$ cat config.mk
export PLATFORM = ihp-sg13g2
export DESIGN_NAME = polifase2int
export DESIGN_NICKNAME = d
export VERILOG_FILES = /design/src/rtl/polifase2int.sv
export SDC_FILE = /design/constraint.sdc
export NUM_CORES = 1
export LEC_CHECK = 0
export ABC_CLOCK_PERIOD_IN_PS = 1100
export BUFFER_PORTS_ARGS = -buffer_cell sg13g2_buf_2
export CELL_PAD_IN_SITES_DETAIL_PLACEMENT = 1
export CELL_PAD_IN_SITES_GLOBAL_PLACEMENT = 1
export CORE_AREA = 22 22 164 125
export CTS_CLUSTER_DIAMETER = 60
export DETAILED_ROUTE_END_ITERATION = 10
export DIE_AREA = 0 0 186 147
export PLACE_DENSITY = 0.83
export SYNTH_ARGS = -nofsm -noshare
export SYNTH_HDL_FRONTEND = slang
export SYNTH_SLANG_ARGS = --single-unit
$ cat constraint.sdc
create_clock -name clk -period 1.1 [get_ports clk]
set_input_delay 0 -clock clk [delete_from_list [all_inputs] [get_ports clk]]
set_output_delay 0 -clock clk [all_outputs]
set_load 0.005 [all_outputs]
$ cat src/rtl/polifase2int.sv
// -----------------------------------------------------------------------------
// polifase2int -- 2:1 polyphase recombination (serializer).
//
// Accepts (x0, x1) sample pairs and emits them on y as x0 then x1, pairs in
// acceptance order. Samples pass through bit-exact.
//
// Ports:
//   clk       in   single clock, rising edge
//   rst       in   synchronous active-high reset
//   x0        in   WIDTH  even-phase sample (output position 2n)
//   x1        in   WIDTH  odd-phase sample  (output position 2n+1)
//   in_valid  in   pair on x0/x1 is valid
//   in_ready  out  block can accept a pair (depends on stored state only)
//   y         out  WIDTH  serialized output sample
//   y_valid   out  y holds a valid word
//   y_ready   in   downstream accepts y
//   y_phase   out  0 = y is the x0 word, 1 = y is the x1 word (phase state)
//
// Handshakes: a transfer happens on a rising edge where valid and ready are
// both 1. A producer never withdraws or changes data while valid=1 and
// ready=0; in_ready/y_valid never depend combinationally on the other side.
// -----------------------------------------------------------------------------
module polifase2int #(
   parameter int WIDTH = 16
) (
   input  logic             clk,
   input  logic             rst,
   input  logic [WIDTH-1:0] x0,
   input  logic [WIDTH-1:0] x1,
   input  logic             in_valid,
   output logic             in_ready,
   output logic [WIDTH-1:0] y,
   output logic             y_valid,
   input  logic             y_ready,
   output logic             y_phase
);

   typedef enum logic {
      EVEN = 1'b0,
      ODD  = 1'b1
   } phase_e;

   // Two-entry pair FIFO, stored as two parallel word arrays.
   logic [WIDTH-1:0] mem_x0_q [2];
   logic [WIDTH-1:0] mem_x0_d [2];
   logic [WIDTH-1:0] mem_x1_q [2];
   logic [WIDTH-1:0] mem_x1_d [2];
   logic             wr_ptr_q, wr_ptr_d;
   logic             rd_ptr_q, rd_ptr_d;
   logic [1:0]       count_q, count_d;
   phase_e           phase_q, phase_d;

   logic push;
   logic xfer;
   logic pop;

   // Outputs come straight from stored state, so no input-to-output paths.
   always_comb begin
      in_ready = (count_q != 2'd2);
      y_valid  = (count_q != 2'd0);
      y_phase  = phase_q;
      y        = (phase_q == ODD) ? mem_x1_q[rd_ptr_q] : mem_x0_q[rd_ptr_q];
   end

   always_comb begin
      push = in_valid & in_ready;
      xfer = y_valid & y_ready;
      // The head pair retires only once its second word has gone out.
      pop  = xfer & (phase_q == ODD);
   end

   always_comb begin
      mem_x0_d = mem_x0_q;
      mem_x1_d = mem_x1_q;
      wr_ptr_d = wr_ptr_q;
      rd_ptr_d = rd_ptr_q;
      count_d  = count_q;
      phase_d  = phase_q;

      if (push) begin
         mem_x0_d[wr_ptr_q] = x0;
         mem_x1_d[wr_ptr_q] = x1;
         wr_ptr_d           = ~wr_ptr_q;
      end

      if (pop) begin
         rd_ptr_d = ~rd_ptr_q;
      end

      case ({push, pop})
         2'b10:   count_d = count_q + 2'd1;
         2'b01:   count_d = count_q - 2'd1;
         default: count_d = count_q;
      endcase

      case (phase_q)
         EVEN:    if (xfer) phase_d = ODD;
         ODD:     if (xfer) phase_d = EVEN;
         default: phase_d = EVEN;
      endcase
   end

   always_ff @(posedge clk) begin
      if (rst) begin
         mem_x0_q[0] <= '0;
         mem_x0_q[1] <= '0;
         mem_x1_q[0] <= '0;
         mem_x1_q[1] <= '0;
         wr_ptr_q    <= 1'b0;
         rd_ptr_q    <= 1'b0;
         count_q     <= 2'd0;
         phase_q     <= EVEN;
      end else begin
         mem_x0_q <= mem_x0_d;
         mem_x1_q <= mem_x1_d;
         wr_ptr_q <= wr_ptr_d;
         rd_ptr_q <= rd_ptr_d;
         count_q  <= count_d;
         phase_q  <= phase_d;
      end
   end

endmodule

=== Word level (Yosys, flattened, before mapping) ===
Index checks and enable logic that the tools add are counted.

* Add/subtract/negate cells: 2
* Magnitude comparators: 3
* Equal/unequal tests: 3
* Mux-type cells: 15
* Bitwise logic cells: 8
* Reduce and logical (&&, ||, !) cells: 3

{| class="wikitable"
|+ Operators by type and width
! kind !! number
|-
| 16-bit 2-to-1 mux || 8
|-
| 32-bit bitwise mux || 2
|-
| 16-bit demux with 1-bit select || 1
|-
| 2-bit greater-or-equal comparator (second input constant) || 2
|-
| 1-bit inverter with 2-bit output || 2
|-
| 2-bit one-hot mux with 2 select lines || 1
|-
| 2-bit nonzero test || 2
|-
| 1-bit AND || 3
|-
| 1-bit inverter || 3
|-
| 2-bit by 1-bit adder with 2-bit output (second input constant) || 1
|-
| 2-bit by 1-bit == test with 1-bit output (second input constant) || 1
|-
| 2-bit == test (second input constant) || 1
|-
| 2-bit by 1-bit < comparator with 1-bit output (second input constant) || 1
|-
| 1-bit 2-to-1 mux || 2
|-
| 2-bit inequality test (second input constant) || 1
|-
| 1-bit one-hot mux with 2 select lines || 1
|-
| 2-bit by 1-bit subtractor with 2-bit output (second input constant) || 1
|-
| 1-bit logical AND || 1
|}

* Register bits after elaboration: 69
* Word-level logic and storage cells: 42

=== Longest topological paths before layout ===
* Word-level depth: 6
* Mapped depth: 6

=== Least setup slack after synthesis ===
Ideal clock, no wire load.

* Path kind: reg2reg
* Start: register count_q[1]
* End: register mem_x0_q[13] (netlist name)
* Data arrival time: 0.783 ns
* Required time: 0.978 ns
* Setup slack: 0.195 ns
* Stages on the path, launching flop included: 7
* Path buffers: 2
* Period minus slack after synthesis: 0.905 ns
* Path through: dfrbpq_1 > nor2b_2 > inv_4 > nand3_1 > buf_8 > buf_16 > mux2_1

* Cells in the longest elaborated chain, start to end: 2

{| class="wikitable"
|+ Ends and longest elaborated chain
! item !! line !! RTL
|-
| start, declared || 50 || <nowiki>logic [1:0] count_q, count_d;</nowiki>
|-
| start signal, assigned || 118 || <nowiki>count_q <= count_d;</nowiki>
|-
| 2-bit inequality test || 59 || <nowiki>in_ready = (count_q != 2'd2);</nowiki>
|-
| net in_ready || 31 || <nowiki>output logic in_ready,</nowiki>
|-
| 1-bit AND || 66 || <nowiki>push = in_valid & in_ready;</nowiki>
|-
| end signal, assigned || 114 || <nowiki>mem_x0_q <= mem_x0_d;</nowiki>
|-
| end, declared || 44 || <nowiki>logic [WIDTH-1:0] mem_x0_q [2];</nowiki>
|}

The timed path passes the listed nets, and every way through them passes these cells.
A chain may end at the register's enable or synchronous reset.

=== Worst setup path in the final report ===
* Start: register count_q[1]
* End: register mem_x1_q[17] (netlist name)

* Cells in the longest elaborated chain, start to end: 2

{| class="wikitable"
|+ Ends and longest elaborated chain
! item !! line !! RTL
|-
| 2-bit inequality test || 59 ||
|-
| 1-bit AND || 66 ||
|-
| end signal, assigned || 115 || <nowiki>mem_x1_q <= mem_x1_d;</nowiki>
|-
| end, declared || 46 || <nowiki>logic [WIDTH-1:0] mem_x1_q [2];</nowiki>
|}

Every way passes these cells.

==> run_results.csv <==
group,metric,value,unit
run_status,outcome,"finished, violations left",
run_status,violations,"fanout limit",
timing,holdWs,0.0170,ns
timing,drv_fanout,1,
flow_run,maxCapViolCount,0,
placement,port_buffers,54,
power_and_ir_drop,sequentialPowerShare,48.0,%
floorplan,std_cell_rows,27,
floorplan,num_io_pins,55,
detailed_routing,vias,2574,
placement,hpwl,9360,um
timing,tns,0,ns
clocking,root_buffer,"buf_8",
timing,setup_ws,0.0412,ns
detailed_routing,ant_nets,0,
yosys,ys_seq_elements,69,
global_routing,grt_pass1_vias,2978,
yosys,yosys_warnings,1,
detailed_routing,drc,0,
yosys,synth_cell_type_count,27,
power_and_ir_drop,ir_worst_vdd,14900,uV
worst_setup_path,endpoint_kind,"flip-flop",
cells_and_area,fin_util,63.3,%
detailed_routing,wirelength,12900,um
power_and_ir_drop,p_leak,359,nW
floorplan,fp.dieW,186,um
timing,fin_skew,0.00134,ns
yosys,ys_seq_area_share,50.7,%
global_routing,antenna_found_initial,0,
timing,rsz0062_at_grt,"yes",
yosys,synth_area,6670,um2
clocking,clk_path_buf_depth,2,
global_routing,grt_pass1_wl,20300,um
floorplan,die_h,147,um
power_and_ir_drop,internal_power,6.34,mW
cells_and_area,num_antenna_cells,0,
placement,post-place-ws,0.0351,ns
power_and_ir_drop,power.switching,1.26,mW
timing,hold_viol,0,
worst_setup_path,worstPathRequired,1.27,ns
worst_setup_path,rr_startpoint,"count_q[1]$_SDFFE_PP0P_",
cells_and_area,fillers,845,
power_and_ir_drop,clkPwrFrac,40.9,%
clocking,clk_latency,0.29,ns
detailed_routing,dr.pass1.iters,4,
timing,worstMarginPinSlew,0.381,ns
worst_setup_path,worstPathMaxFanout,5,
global_routing,grt_max_degree,17,
worst_setup_path,setup.worst_path.end,"mem_x1_q[17]$_SDFFE_PP0P_",
min_path,hp-class,"in -> reg",
floorplan,coreArea,14500,um2
timing,period_minus_slack,1.06,ns
worst_setup_path,r2r_end,"mem_x1_q[17]$_SDFFE_PP0P_",
timing,max_freq,0.944,GHz
clocking,path_clk_slew,0.03,ns
worst_setup_path,reg2reg_depth,6,
worst_setup_path,start_kind,"flip-flop",
worst_setup_path,crit_type,"reg -> reg",
detailed_routing,first_iter_violations,119,
timing,slew_headroom,84.8,%
detailed_routing,detail_route.wl_per_cell,25.7,um
yosys,postSynthCellCount,296,
global_routing,track_usage,6.75,%
power_and_ir_drop,swShare,16.5,%
floorplan,dieArea,27300,um2
timing,period_share,96.3,%
placement,gp_congestion,0.505,
timing,drv_slew,0,
floorplan,initial_core_util,46.2,%
clocking,htreeDepth,4,
worst_setup_path,arrival,1.23,ns
worst_setup_path,r2r_setup_slack,0.04,ns
clocking,cts_tree,"done",
detailed_routing,avgViaCountPerCell,5.13,
cells_and_area,multi_input_area,2900,um2
cells_and_area,area_growth,37.1,%
floorplan,tapCellCount,0,
cells_and_area,regArea,3380,um2
global_routing,gr-total-overflow,0,
power_and_ir_drop,combinationalPowerShare,11.1,%
power_and_ir_drop,power.density,830,nW/um2
cells_and_area,drive_above_1_share,19.7,%
yosys,syn_area_per_cell,22.5,um2
worst_setup_path,startpoint,"count_q[1]$_SDFFE_PP0P_",
cells_and_area,nNetsFinal,529,
timing,setup_viol,0,
clocking,cts.sinks,69,
clocking,cts_made_buffers,17,
## critical path: stages (launching register included)
cell      delay, ns
dfrbpq_1       0.19
nor2b_2        0.11
buf_1          0.09
nor3_2         0.12
buf_2          0.13
buf_2          0.12
mux2_1         0.18
## worst min-delay path by stage
stage,end,from,cells past startpoint
after CTS,mem_x0_q[25]$_SDFFE_PP0P_,rst,3
final,mem_x0_q[25]$_SDFFE_PP0P_,rst,3
after global placement,mem_x1_q[14]$_SDFFE_PP0P_,x1[14],3
after detailed placement,mem_x1_q[18]$_SDFFE_PP0P_,x1[2],3
after floorplan,count_q[0]$_SDFFE_PP0P_,in_valid,2
after global routing,mem_x0_q[25]$_SDFFE_PP0P_,rst,3
## synth_stat cells
cell	n	area (um2)
xor2_1	1	14.5
buf_8	4	94.3
mux4_1	16	610
o21ai_1	4	36.3
nor3_2	1	16.3
dfrbpq_1	69	3380
mux2_1	63	1140
tiehi	1	7.26
nor2b_1	96	871
a21oi_1	4	36.3
a22oi_1	1	10.8
mux2_2	2	39.9
and2_1	2	18.1
a21o_1	1	12.7
nand3_1	1	9.07
or3_1	1	12.7
buf_2	2	18.1
buf_4	2	29.0
inv_1	2	10.9
buf_16	3	136
nand3b_1	2	25.4
nor2b_2	1	12.7
nand2_1	1	7.26
buf_1	12	87.1
nor2_1	2	14.5
inv_4	1	10.9
nand2b_1	1	9.07
## layout by cell type, fill, tap and decap left out, drive strengths merged, types with 2 or more instances in the layout
master,n
inv,14
tiehi,69
a21oi,4
dlygate4sd3,34
nor2,2
mux4,16
nand3b,2
dfrbpq,69
buf,116
o21ai,4
mux2,65
nor2b,97
and2,2
## routing by layer
| metal | GRT usage [%] | wire [um] | up-vias |
|---|---|---|---|
| Metal1 | - | - | 1420 |
| Metal2 | 17.0 | 7200 | 1122 |
| Metal3 | 10.7 | 5500 | 32 |
| Metal4 | 0 | 224 | 0 |
| Metal5 | 0 | 0 | - |
## metrics by stage
step | instance area, um2 | power [mW] | instances
floorplan | 7170 | 4.22 | 364
global placement | 7700 | 4.40 | 437
CTS | 9100 | 7.65 | 500
finish | 9150 | 7.60 | 502
detailed placement | 7700 | 4.42 | 437
global route | 9150 | 7.82 | 502
## flip-flops by register name, indices dropped and copies added (netlist names)
name and flops:
mem_x1_q 32, wr_ptr_q 1, rd_ptr_q 1, count_q 2
mem_x0_q 32, y_phase 1
## power groups by stage
stage	combinational, mW	clock [mW]	sequential (mW)
2_1_floorplan	0.569	0	3.65
3_3_place_gp	0.725	0	3.67
3_5_place_dp	0.738	0	3.68
4_1_cts	0.831	3.16	3.65
5_1_grt	0.907	3.25	3.66
6_report	0.841	3.11	3.65
## repair_timing
item / CTS / global route
setup buffers: 1 / 2
hold buffers: 34 / 0
gates resized for setup: 4 / 7
pin swaps: 0 / 0
endpoints found under the hold margin: 61 / 0
endpoints found under the setup margin: 10 / 35
## cell type report
class	instances	area share (%)
clock buffers	17	8.19
clock inverters	11	0.654
inverters	3	0.238
multi-input cells	200	31.7
flip-flops and latches	69	37.0
tie cells	69	5.47
repair buffers	133	16.8
## logic make-up (layout without fill, tap and decap cells)
family	after synthesis	after routing	share of synthesized area (%)
AO/OA/AOI/OAI	10	10	1.44
XOR/XNOR	1	1	0.218
buffers and inverters	26	164	5.79
flip-flops	69	69	50.7
multiplexers	81	81	26.9
other	1	69	0.109
AND/OR/NAND/NOR	108	108	14.9
Note: power is estimated with default switching activity, not from simulation.
